`src/rtl/fp_pkg.sv`:
```
// Shared definitions for the FP adder back-end normalise/round sequencer.
package fp_pkg;

  localparam int unsigned MW_DEF = 10;
  localparam int unsigned EW_DEF = 5;

  // Field positions inside the working mantissa {carry, hidden, frac, guard}
  localparam int unsigned CARRY  = MW_DEF + 2;
  localparam int unsigned HIDDEN = MW_DEF + 1;
  localparam int unsigned GUARD  = 0;

  typedef enum logic [2:0] {
    StIdle,
    StNorm,
    StLshift,
    StRound,
    StExpInc,
    StDone
  } state_e;

endpackage

```
`src/rtl/fp_round_seq_if.sv`:
```
// Request/result bundle between the adder datapath and the round sequencer.
interface fp_round_seq_if #(
  parameter int unsigned MW = 10,
  parameter int unsigned EW = 5
);
  logic          start;
  logic [MW+2:0] raw_mant;
  logic          sticky;
  logic [EW-1:0] exp_in;
  logic          ready;
  logic          out_valid;
  logic [MW-1:0] frac_out;
  logic [EW-1:0] exp_out;
  logic          ovf;
  logic          zero;

  modport master (
    output start, raw_mant, sticky, exp_in,
    input  ready, out_valid, frac_out, exp_out, ovf, zero
  );

  modport slave (
    input  start, raw_mant, sticky, exp_in,
    output ready, out_valid, frac_out, exp_out, ovf, zero
  );
endinterface

```
`src/rtl/add1toval.sv`:
```
// 10-bit conditional incrementer: y = a + en, carry out in y[10].
module add1toval (
  input  logic [9:0]  a_i,
  input  logic        en_i,
  output logic [10:0] y_o
);
  assign y_o = {1'b0, a_i} + {10'b0, en_i};
endmodule

```
`src/rtl/fp_round_seq.sv`:
```
// Normalise / round-to-nearest-even / exponent fix-up sequencer sharing one incrementer.
module fp_round_seq
  import fp_pkg::*;
#(
  parameter int unsigned MW = MW_DEF,
  parameter int unsigned EW = EW_DEF
) (
  input logic          clk,
  input logic          rst_n,
  fp_round_seq_if.slave bus
);

  state_e        state_q, ret_q;
  logic [MW+2:0] m_q;
  logic          s_q;
  logic [EW-1:0] e_q;
  logic          ready_q, valid_q, ovf_q, zero_q;
  logic [MW-1:0] frac_q;
  logic [EW-1:0] exp_q;

  logic [MW-1:0] inc_a;
  logic          inc_en;
  logic [MW:0]   inc_y;
  logic          roundup;
  logic [MW+2:0] m_shl;
  logic [EW-1:0] e_dec, e_inc;

  assign roundup = m_q[GUARD] & (s_q | m_q[1]);
  assign m_shl   = {m_q[MW+1:0], 1'b0};
  assign e_dec   = e_q - 1'b1;
  assign e_inc   = inc_y[EW-1:0];

  // The incrementer is owned by ROUND or EXP_INC, never both in one cycle
  always_comb begin
    inc_a  = '0;
    inc_en = 1'b0;
    case (state_q)
      StRound: begin
        inc_a  = m_q[MW:1];
        inc_en = roundup;
      end
      StExpInc: begin
        inc_a  = MW'(e_q);
        inc_en = 1'b1;
      end
      default: ;
    endcase
  end

  add1toval u_inc (
    .a_i  (inc_a),
    .en_i (inc_en),
    .y_o  (inc_y)
  );

  always_ff @(posedge clk or negedge rst_n) begin
    if (!rst_n) begin
      state_q <= StIdle;
      ret_q   <= StRound;
      m_q     <= '0;
      s_q     <= 1'b0;
      e_q     <= '0;
      ready_q <= 1'b1;
      valid_q <= 1'b0;
      frac_q  <= '0;
      exp_q   <= '0;
      ovf_q   <= 1'b0;
      zero_q  <= 1'b0;
    end else begin
      valid_q <= 1'b0;
      case (state_q)
        StIdle, StDone: begin
          if (bus.start) begin
            m_q     <= bus.raw_mant;
            s_q     <= bus.sticky;
            e_q     <= bus.exp_in;
            state_q <= StNorm;
            ready_q <= 1'b0;
          end else begin
            state_q <= StIdle;
            ready_q <= 1'b1;
          end
        end
        StNorm: begin
          if (m_q == '0) begin
            frac_q  <= '0;
            exp_q   <= '0;
            ovf_q   <= 1'b0;
            zero_q  <= 1'b1;
            valid_q <= 1'b1;
            ready_q <= 1'b1;
            state_q <= StDone;
          end else if (m_q[CARRY]) begin
            m_q     <= m_q >> 1;
            s_q     <= s_q | m_q[GUARD];
            ret_q   <= StRound;
            state_q <= StExpInc;
          end else if (!m_q[HIDDEN]) begin
            state_q <= StLshift;
          end else begin
            state_q <= StRound;
          end
        end
        StLshift: begin
          m_q <= m_shl;
          e_q <= e_dec;
          if (m_shl[HIDDEN]) begin
            state_q <= StRound;
          end else if (e_dec == '0) begin
            // Exponent exhausted before normalising: flush to zero
            frac_q  <= '0;
            exp_q   <= '0;
            ovf_q   <= 1'b0;
            zero_q  <= 1'b1;
            valid_q <= 1'b1;
            ready_q <= 1'b1;
            state_q <= StDone;
          end
        end
        StRound: begin
          if (inc_y[MW]) begin
            m_q[MW:1] <= '0;
            ret_q     <= StDone;
            state_q   <= StExpInc;
          end else begin
            m_q[MW:1] <= inc_y[MW-1:0];
            frac_q    <= inc_y[MW-1:0];
            exp_q     <= e_q;
            ovf_q     <= 1'b0;
            zero_q    <= 1'b0;
            valid_q   <= 1'b1;
            ready_q   <= 1'b1;
            state_q   <= StDone;
          end
        end
        StExpInc: begin
          e_q <= e_inc;
          if (&e_inc) begin
            frac_q  <= '0;
            exp_q   <= e_inc;
            ovf_q   <= 1'b1;
            zero_q  <= 1'b0;
            valid_q <= 1'b1;
            ready_q <= 1'b1;
            state_q <= StDone;
          end else if (ret_q == StDone) begin
            frac_q  <= m_q[MW:1];
            exp_q   <= e_inc;
            ovf_q   <= 1'b0;
            zero_q  <= 1'b0;
            valid_q <= 1'b1;
            ready_q <= 1'b1;
            state_q <= StDone;
          end else begin
            state_q <= ret_q;
          end
        end
        default: begin
          state_q <= StIdle;
          ready_q <= 1'b1;
        end
      endcase
    end
  end

  assign bus.ready     = ready_q;
  assign bus.out_valid = valid_q;
  assign bus.frac_out  = frac_q;
  assign bus.exp_out   = exp_q;
  assign bus.ovf       = ovf_q;
  assign bus.zero      = zero_q;

endmodule

```
`src/flat_wrapper.sv`:
```
// flat-port wrapper written by rule: the top's interface ports become plain ports
module fp_round_seq_flat import fp_pkg::*;
#(
  parameter int unsigned MW = MW_DEF,
  parameter int unsigned EW = EW_DEF
)
  (clk, rst_n, bus_start, bus_raw_mant, bus_sticky, bus_exp_in, bus_ready, bus_out_valid, bus_frac_out, bus_exp_out, bus_ovf, bus_zero);
  fp_round_seq_if #(.MW(MW), .EW(EW)) bus_i ();
  input logic clk;
  input logic rst_n;
  input wire logic [$bits(bus_i.start)-1:0] bus_start;
  input wire logic [$bits(bus_i.raw_mant)-1:0] bus_raw_mant;
  input wire logic [$bits(bus_i.sticky)-1:0] bus_sticky;
  input wire logic [$bits(bus_i.exp_in)-1:0] bus_exp_in;
  output wire logic [$bits(bus_i.ready)-1:0] bus_ready;
  output wire logic [$bits(bus_i.out_valid)-1:0] bus_out_valid;
  output wire logic [$bits(bus_i.frac_out)-1:0] bus_frac_out;
  output wire logic [$bits(bus_i.exp_out)-1:0] bus_exp_out;
  output wire logic [$bits(bus_i.ovf)-1:0] bus_ovf;
  output wire logic [$bits(bus_i.zero)-1:0] bus_zero;
  assign bus_i.start = bus_start;
  assign bus_i.raw_mant = bus_raw_mant;
  assign bus_i.sticky = bus_sticky;
  assign bus_i.exp_in = bus_exp_in;
  assign bus_ready = bus_i.ready;
  assign bus_out_valid = bus_i.out_valid;
  assign bus_frac_out = bus_i.frac_out;
  assign bus_exp_out = bus_i.exp_out;
  assign bus_ovf = bus_i.ovf;
  assign bus_zero = bus_i.zero;
  fp_round_seq #(.MW(MW), .EW(EW)) u_core (.clk(clk), .rst_n(rst_n), .bus(bus_i));
endmodule
```
`config.mk`:
```
export PLATFORM = asap7
export DESIGN_NAME = fp_round_seq_flat
export DESIGN_NICKNAME = d
export VERILOG_FILES = /design/src/rtl/fp_pkg.sv /design/src/rtl/fp_round_seq_if.sv /design/src/rtl/add1toval.sv /design/src/rtl/fp_round_seq.sv /design/src/flat_wrapper.sv
export SDC_FILE = /design/constraint.sdc
export NUM_CORES = 1
export LEC_CHECK = 0
export BUFFER_PORTS_ARGS = -buffer_cell BUFx2_ASAP7_75t_R
export CAP_MARGIN = 20
export CORE_MARGIN = 1
export CORE_UTILIZATION = 59
export CORNER = WC
export CTS_CLUSTER_DIAMETER = 8
export DETAILED_ROUTE_END_ITERATION = 10
export PLACE_DENSITY_LB_ADDON = 0.08
export SLEW_MARGIN = 20
export SYNTH_ARGS = -nofsm -noshare
export SYNTH_HDL_FRONTEND = slang
export SYNTH_HIERARCHICAL = 1
export SYNTH_MINIMUM_KEEP_SIZE = 0
export SYNTH_SLANG_ARGS = --single-unit
```
`constraint.sdc`:
```
# times in ps, capacitances in fF
create_clock -name clk -period 1150 [get_ports clk]
set_input_delay 172.5 -clock clk [delete_from_list [all_inputs] [get_ports clk]]
set_output_delay 172.5 -clock clk [all_outputs]
set_load 1 [all_outputs]
```
==> metrics.md, run 1 <==
| Metric | Value |
|---|---|
| H-tree Lvls | 2 |
| Worst Tran Pin Value | about 200 ps |
| Initial Utilization | 0.605 |
| Crit path kind | register to register |
| Drt initial violations | 150 |
| FF-to-FF Start | u_core/state_q[2]$_DFFE_PN0P_ |
| Gpl congestion | about 0.56 |
| Total wire length | 987 µm |
| Psw | approximately 110 µW |
| GRT Overall Usage | 0.108 |
| I/O pins | 41 |
| Top_reg_cell synth | DFFASRHQNx1 |
| Leak | 0.466 µW |
| Synth Instances | ~330 |
| Sequential-to-total area share from yosys stat | 0.356 |
| # rows | 32 |
| Ant. Diodes | 0 |
| Via count | 3555 |
| Fin crit share | 0.828 |
| Max VDD drop | roughly 1.2 mV |
| CTS tree | built |
| Routed vias/inst | 7.56 |
| Hold_sp | u_core/bus.frac_out[6]$_DFFE_PN0P_ |
| Number of buffers inserted by hold repair at cts | 0 |
| Core ar. | 75.6 µm² |
| Share of cells above drive strength 1 | 0.296 |
| Placed Cells | roughly 460 |
| CP Launch Point | u_core/state_q[2]$_DFFE_PN0P_ |
| Filler cells | between 400 and 500 |
| Critical path required time | between 1000 and 1500 ps |
| Seq cells post-synth | 43 |
| Endpoints failing setup | 0 |
| Die height | around 11 µm |
| Comb pwr share | 0.594 |
| Slew Viols, Final | 0 |
| Tot Pwr | between 200 and 250 µW |
| Setup bufs post-CTS | 0 |
| Antenna-violating nets left | 0 |
| Clk sinks | between 40 and 50 |
| Largest net degree at the start of global routing | 28 |
| Async SR Flop Fraction | 1.00 |
| Most frequent CP cell | AND5x2 |
| Clock transition at path regs | around 63 ps |
| PD cells | slightly below 5000 nW/µm² |
| Final Skew | ~10 ps |
| Grt total ovfl | 0 |
| Max-slew headroom | 0.372 |
| Clock root cell | BUFx2 |
| Syn-to-layout area delta | 12.1% |
| DRC | 0 |
| RSZ-0062 raised after global routing | no |
| DP HPWL | ~760 µm |
| Crit path DAT | 1009 ps |
| Clock Power Share | 0.077 |
| Kind of start point of the critical path | register |
| Tmin final | ~950 ps |
| PortBufs | 40 |
| Mapped Avg Cell Area | 0.137 µm² |
| Cts repair resizes | 0 |
| Post-synth cell types | 45 |
| Hold Fails Final Rpt | 0 |
| Area of the multi-input gates | around 25 µm² |
| Worst hold path class | register to register |
| Fmax | 1.05 GHz |
| Global-route wire length before repair | between 1500 and 2000 µm |
| Layout net count | ~430 |
| TNS Setup | 0 ps |
| Outcome | finished clean |
| Fin cells | 470 |
| Worst skew pair latency | ~84 ps |
| Avg WL per Cell | ~2.1 µm |
| Cell area after synthesis | between 40 and 50 µm² |
| Num CTS Buffers | 5 |
| Sequential share of power | 0.330 |
| Critical Path Max Stage Delay | between 150 and 200 ps |
| Switching Fraction | 0.443 |
| Maximum clock insertion buffer count | 2 |
| CP Capture Type | register |
| Yosys warns | 34 |
| Vias in the first global route | 3191 |
| Die area | between 100 and 150 µm² |
| Max capacitance violation total | 0 |
| Slowest CP cell | DFFASRHQNx1 |
| FF+latch area | 16.3 µm² |
| CP Max Fanout | 24 |
| Drt first pass iters | 4 |
| Internal power | 138 µW |
| DIE WIDTH | 10.8 µm |
| Worst path cell trace | INVx3 > OR3x1 > BUFx2 > OAI22x1 > AND5x2 > AND5x2 > AND3x2 > INVx1 > AND4x1 > AO21x2 > NOR2x2 > AO22x1 |
## synth_stat cells (5+ instances only)
master / instances / area share
OA222x2: 16 / 0.061
OAI21x1: 10 / 0.026
AND3x1: 20 / 0.038
INVx1: 50 / 0.048
NOR2x1: 7 / 0.013
AND2x2: 8 / 0.015
DFFASRHQNx1: 43 / 0.36
BUFx3: 5 / 0.0096
OR3x1: 7 / 0.013
AOI21x1: 18 / 0.046
XOR2x2: 6 / 0.021
AND4x1: 5 / 0.011
AO221x1: 12 / 0.038
OA21x2: 14 / 0.031
NAND2x1: 19 / 0.036
BUFx2: 10 / 0.016
AO22x1: 11 / 0.032
AO21x1: 29 / 0.055
## critical path: cells and delay by family, from the launching register on
family | cells | cell delay (ps)
buffers and inverters | 3 | 154
AND/OR/NAND/NOR | 6 | 400
flip-flops | 1 | 159
AO/OA/AOI/OAI | 3 | 196
## placed cells by master, fill, tap and decap left out, types with 3 or more instances in the layout
| cell type | netlist | final |
|---|---|---|
| AND2x2 | 8 | 8 |
| AND3x1 | 20 | 20 |
| AND4x1 | 5 | 5 |
| AO21x1 | 29 | 29 |
| AO221x1 | 12 | 12 |
| AO22x1 | 11 | 11 |
| AO32x1 | 4 | 4 |
| AOI21x1 | 18 | 18 |
| BUFx2 | 10 | 48 |
| DFFASRHQNx1 | 43 | 43 |
| INVx1 | 50 | 50 |
| NAND2x1 | 19 | 19 |
| NOR2x1 | 7 | 7 |
| OA211x2 | 3 | 3 |
| OA21x2 | 14 | 14 |
| OA222x2 | 16 | 16 |
| OAI21x1 | 10 | 10 |
| OR3x1 | 7 | 7 |
| TIEHIx1 | 1 | 43 |
| XNOR2x2 | 3 | 3 |
| XOR2x2 | 6 | 6 |
## registers in the layout, summed over array words and instances, names as in the netlist
register              cells
u_core/bus.ovf            1
u_core/state_q            3
u_core/bus.exp_out        5
u_core/m_q               13
u_core/bus.ready          1
u_core/bus.frac_out      10
u_core/bus.out_valid      1
u_core/bus.zero           1
u_core/s_q                1
u_core/e_q                5
u_core/ret_q              2
## path summary, 6_finish.rpt
path / endpoint / slack [ps] / depth (start not counted)
max: u_core/bus.ovf$_DFFE_PN0P_ / 198 / 12
min: u_core/bus.frac_out[6]$_DFFE_PN0P_ / 82 / 1
max reg2reg: u_core/bus.ovf$_DFFE_PN0P_ / 198 / 12
min reg2reg: u_core/bus.frac_out[6]$_DFFE_PN0P_ / 82 / 1
max in group asynchronous: u_core/bus.ready$_DFFE_PN1P_ / 849 / 2
min in group asynchronous: u_core/m_q[5]$_DFFE_PN0P_ / 91 / 1
## layer usage
metal | up-vias | track usage | share of wire | routed length, µm
M7 | - | 0 | 0 | 0
M3 | 275 | 0.221 | 0.50 | 497
M4 | 39 | 0.0267 | 0.12 | 117
M2 | 1933 | 0.248 | 0.34 | 340
M6 | 0 | 0 | 0 | 0
M5 | 0 | 0.0293 | 0.031 | 31
M1 | 1308 | - | - | -
## through the flow
step,hold WS (ps),setup WS [ps],utilization,cell area [µm²]
finish,81.5,198,0.678,51.2
floorplan,80.6,304,-,47.6
CTS,82.2,206,0.678,51.2
global route,85.6,171,0.678,51.2
detailed placement,84.3,216,0.668,50.5
global placement,84.2,230,0.668,50.5
## area by class of cell
class,instances,share of cell area
clock buffers,6,0.0111
flip-flops and latches,43,0.318
tie cells,43,0.0367
multi-input cells,215,0.484
clock inverters,2,0.00341
well taps,64,0.0364
inverters,54,0.0486
repair buffers,43,0.0612
## logic make-up after synthesis
| group | count (synthesis) | share of synthesized area |
|---|---|---|
| xor gates and xnor gates | 11 | 0.0392 |
| and+or+nand+nor | 79 | 0.169 |
| buffers and inverters | 74 | 0.0998 |
| AOI/OAI and AO/OA | 125 | 0.335 |
| other | 1 | 0.000956 |
| DFF | 43 | 0.356 |
## power by group through the flow
stage | Combinational, µW | Clock (µW) | Sequential [µW]
finish | 148 | 19.1 | 82.0
global route | 155 | 20.1 | 83.5
CTS | 147 | 19.1 | 81.7
detailed placement | 146 | 0 | 82.9
global placement | 145 | 0 | 82.5
floorplan | 132 | 0 | 76.1
(Power assumes the default switching activity.)
==> run 2: changes to the inputs <==
--- a/config.mk
+++ b/config.mk
@@ -8,7 +8,7 @@
 export BUFFER_PORTS_ARGS = -buffer_cell BUFx2_ASAP7_75t_R
 export CAP_MARGIN = 20
 export CORE_MARGIN = 1
-export CORE_UTILIZATION = 59
+export CORE_UTILIZATION = 54
 export CORNER = WC
 export CTS_CLUSTER_DIAMETER = 8
 export DETAILED_ROUTE_END_ITERATION = 10
==> constraint.sdc (replaced) <==
# times in ps, capacitances in fF
create_clock -name clk -period 814 [get_ports clk]
set_input_delay 122.1 -clock clk [delete_from_list [all_inputs] [get_ports clk]]
set_output_delay 122.1 -clock clk [all_outputs]
set_load 1 [all_outputs]
==> run 2 against run 1 <==
Compared with the run above: sequential cell count did not move; register-to-register slack got worse by 180 ps; combinational power rose by 44%; die area rose by 7.5%; cell count rose by 1.7%; maximum frequency rose by 19%; clock skew fell by 1.0 ps; hold slack got worse by 44 ps; count of clock-buffer cells in the layout rose by 1; critical endpoint unchanged; largest cell class unchanged; largest power group unchanged.
==> metrics.md, run 2 (synthesized netlist as in run 1, its figures left out) <==
| Metric | Value |
|---|---|
| Drt first pass iters | 4 |
| Die area | about 130 µm² |
| Total wire length | 1010 µm |
| M2 WL | ~370 µm |
| Fmax | about 1.2 GHz |
| Pre-CTS WS | roughly 32 ps |
| Clock transition at path regs | 65 ps |
| Die height | between 10 and 15 µm |
| Switching Fraction | 0.438 |
| CP Launch Point | u_core/state_q[1]$_DFFE_PN0P_ |
| Initial Utilization | 0.562 |
| Ant. Diodes | 0 |
| DIE WIDTH | between 10 and 15 µm |
| Kind of start point of the critical path | register |
| Filler cells | between 400 and 500 |
| Maximum clock insertion buffer count | 2 |
| Critical path required time | about 870 ps |
| Grt total ovfl | 0 |
| Max capacitance violation total | 0 |
| Cts repair resizes | 0 |
| M4 wire len | between 100 and 150 µm |
| Fin area | 51.9 µm² |
| Share of cells above drive strength 1 | 0.311 |
| Final core utilization | 0.638 |
| Clock root cell | BUFx2 |
| I/O pins | 41 |
| H-tree Lvls | 2 |
| Critical path's top delay family | simple AND/OR/NAND/NOR gates |
| Worst skew pair latency | between 80 and 90 ps |
| Endpoints failing setup | 0 |
| PnR worst setup slack | roughly 14 ps |
| Crit path DAT | 857 ps |
| Reg2reg path depth | 11 |
| DRC | 0 |
| Routed vias/inst | 7.54 |
| Tmin final | roughly 800 ps |
| Internal power | between 150 and 200 µW |
| GRT Overall Usage | 0.101 |
| TNS Setup | 0 ps |
| Clock Power Share | 0.082 |
| Worst path cell trace | OR3x1 > BUFx3 > OAI21x1 > AND5x2 > AND5x2 > AND3x2 > INVx1 > AND4x1 > AO21x2 > NOR2x2 > AO22x1 |
| Worst hold path class | primary input to asynchronous set/reset pin |
| Hold Fails Final Rpt | 0 |
| PD cells | about 7000 nW/µm² |
| Bufs and invs on worst path | 2 |
| DP HPWL | 783 µm |
| Setup crit end | u_core/bus.ovf$_DFFE_PN0P_ |
| DR WL M3 | just under 500 µm |
| DP Area | 51.0 µm² |
| Gpl congestion | 0.558 |
| CP Max Fanout | 24 |
| Crit Reg-Reg Endpoint | u_core/bus.ovf$_DFFE_PN0P_ |
| Fin crit share | 0.983 |
| Instance count on the critical path | 11 |
| Reg with most FFs | u_core/m_q |
| PortBufs | 40 |
| Antenna-violating nets left | 0 |
| CTS tree | built |
| Commonest non-fill, non-tap cell in the layout | BUFx2 |
| Slew Viols, Final | 0 |
| Number of buffers inserted by hold repair at cts | 0 |
| Avg WL per Cell | about 2.1 µm |
| Syn-to-layout area delta | 13.4% |
| Psw | between 150 and 200 µW |
| CP Capture Type | register |
| Via count | around 3.6k |
| Num CTS Buffers | 5 |
| Drt initial violations | 91 |
| Final Skew | slightly above 9 ps |
| Clk sinks | 43 |
| Critical Path Max Stage Delay | between 100 and 150 ps |
| Setup bufs post-CTS | 0 |
| Layout net count | 433 |
| Core ar. | around 80 µm² |
| Worst Tran Pin Value | about 190 ps |
| Max-slew headroom | 0.413 |
| Slack of the worst reg-to-reg path | around 14 ps |
| # rows | 33 |
| Global-route wire length before repair | between 1500 and 2000 µm |
| Sequential share of power | 0.317 |
| Outcome | finished clean |
| Comb pwr share | 0.602 |
| Commonest non-fill, non-tap cells in the layout | BUFx2, INVx1, DFFASRHQNx1, TIEHIx1, AO21x1 |
| Max reg flops | 13 |
| Largest net degree at the start of global routing | 29 |
| Leak | 0.479 µW |
| Slowest CP cell | DFFASRHQNx1 |
| RSZ-0062 raised after global routing | no |
| Max VDD drop | 2.31 mV |
| Crit path kind | register to register |
| FF-to-FF Start | u_core/state_q[1]$_DFFE_PN0P_ |
| Vias in the first global route | 3205 |
| Most frequent CP cell | AND5x2 |
## run 2: final cells by class
cell class | instances | area [µm²] | area share
well taps | 66 | 1.92 | 0.0371
flip-flops and latches | 43 | 16.3 | 0.314
clock buffers | 7 | 0.744 | 0.0143
inverters | 54 | 2.51 | 0.0484
multi-input cells | 215 | 24.8 | 0.479
repair buffers | 49 | 3.59 | 0.0692
tie cells | 43 | 1.88 | 0.0363
clock inverters | 1 | 0.0729 | 0.00141
## run 2: power groups by stage
stage	sequential, µW	clock (µW)	combinational, µW
floorplan	108	0	187
global placement	113	0	211
detailed placement	114	0	212
CTS	112	29.3	213
global route	114	30.7	225
finish	112	29.0	213
## run 2: worst min-delay path by stage
stage	endpoint	cells past startpoint	slack, ps	start
floorplan	u_core/bus.ready$_DFFE_PN1P_	0	79	rst_n
global route	u_core/m_q[1]$_DFFE_PN0P_	1	35	rst_n
finish	u_core/m_q[1]$_DFFE_PN0P_	1	37	rst_n
detailed placement	u_core/bus.frac_out[7]$_DFFE_PN0P_	1	85	u_core/bus.frac_out[7]$_DFFE_PN0P_
global placement	u_core/bus.frac_out[3]$_DFFE_PN0P_	1	84	u_core/bus.frac_out[3]$_DFFE_PN0P_
CTS	u_core/m_q[1]$_DFFE_PN0P_	1	37	rst_n
## run 2: per-layer routing
layer,GRT usage,up-vias,part of all wire
M7,0,-,0
M6,0,0,0
M5,0.0229,0,0.027
M4,0.0273,29,0.12
M3,0.199,286,0.49
M2,0.244,1969,0.36
M1,-,1319,-
## run 2: metrics by stage
| step | total power, µW | cells | hold WS, ps |
|---|---|---|---|
| after floorplan | 294 | 375 | 79.3 |
| after global placement | 324 | 470 | 84.1 |
| after detailed placement | 325 | 470 | 85.0 |
| after CTS | 354 | 478 | 37.3 |
| after global routing | 369 | 478 | 35.2 |
| final | 355 | 478 | 37.1 |
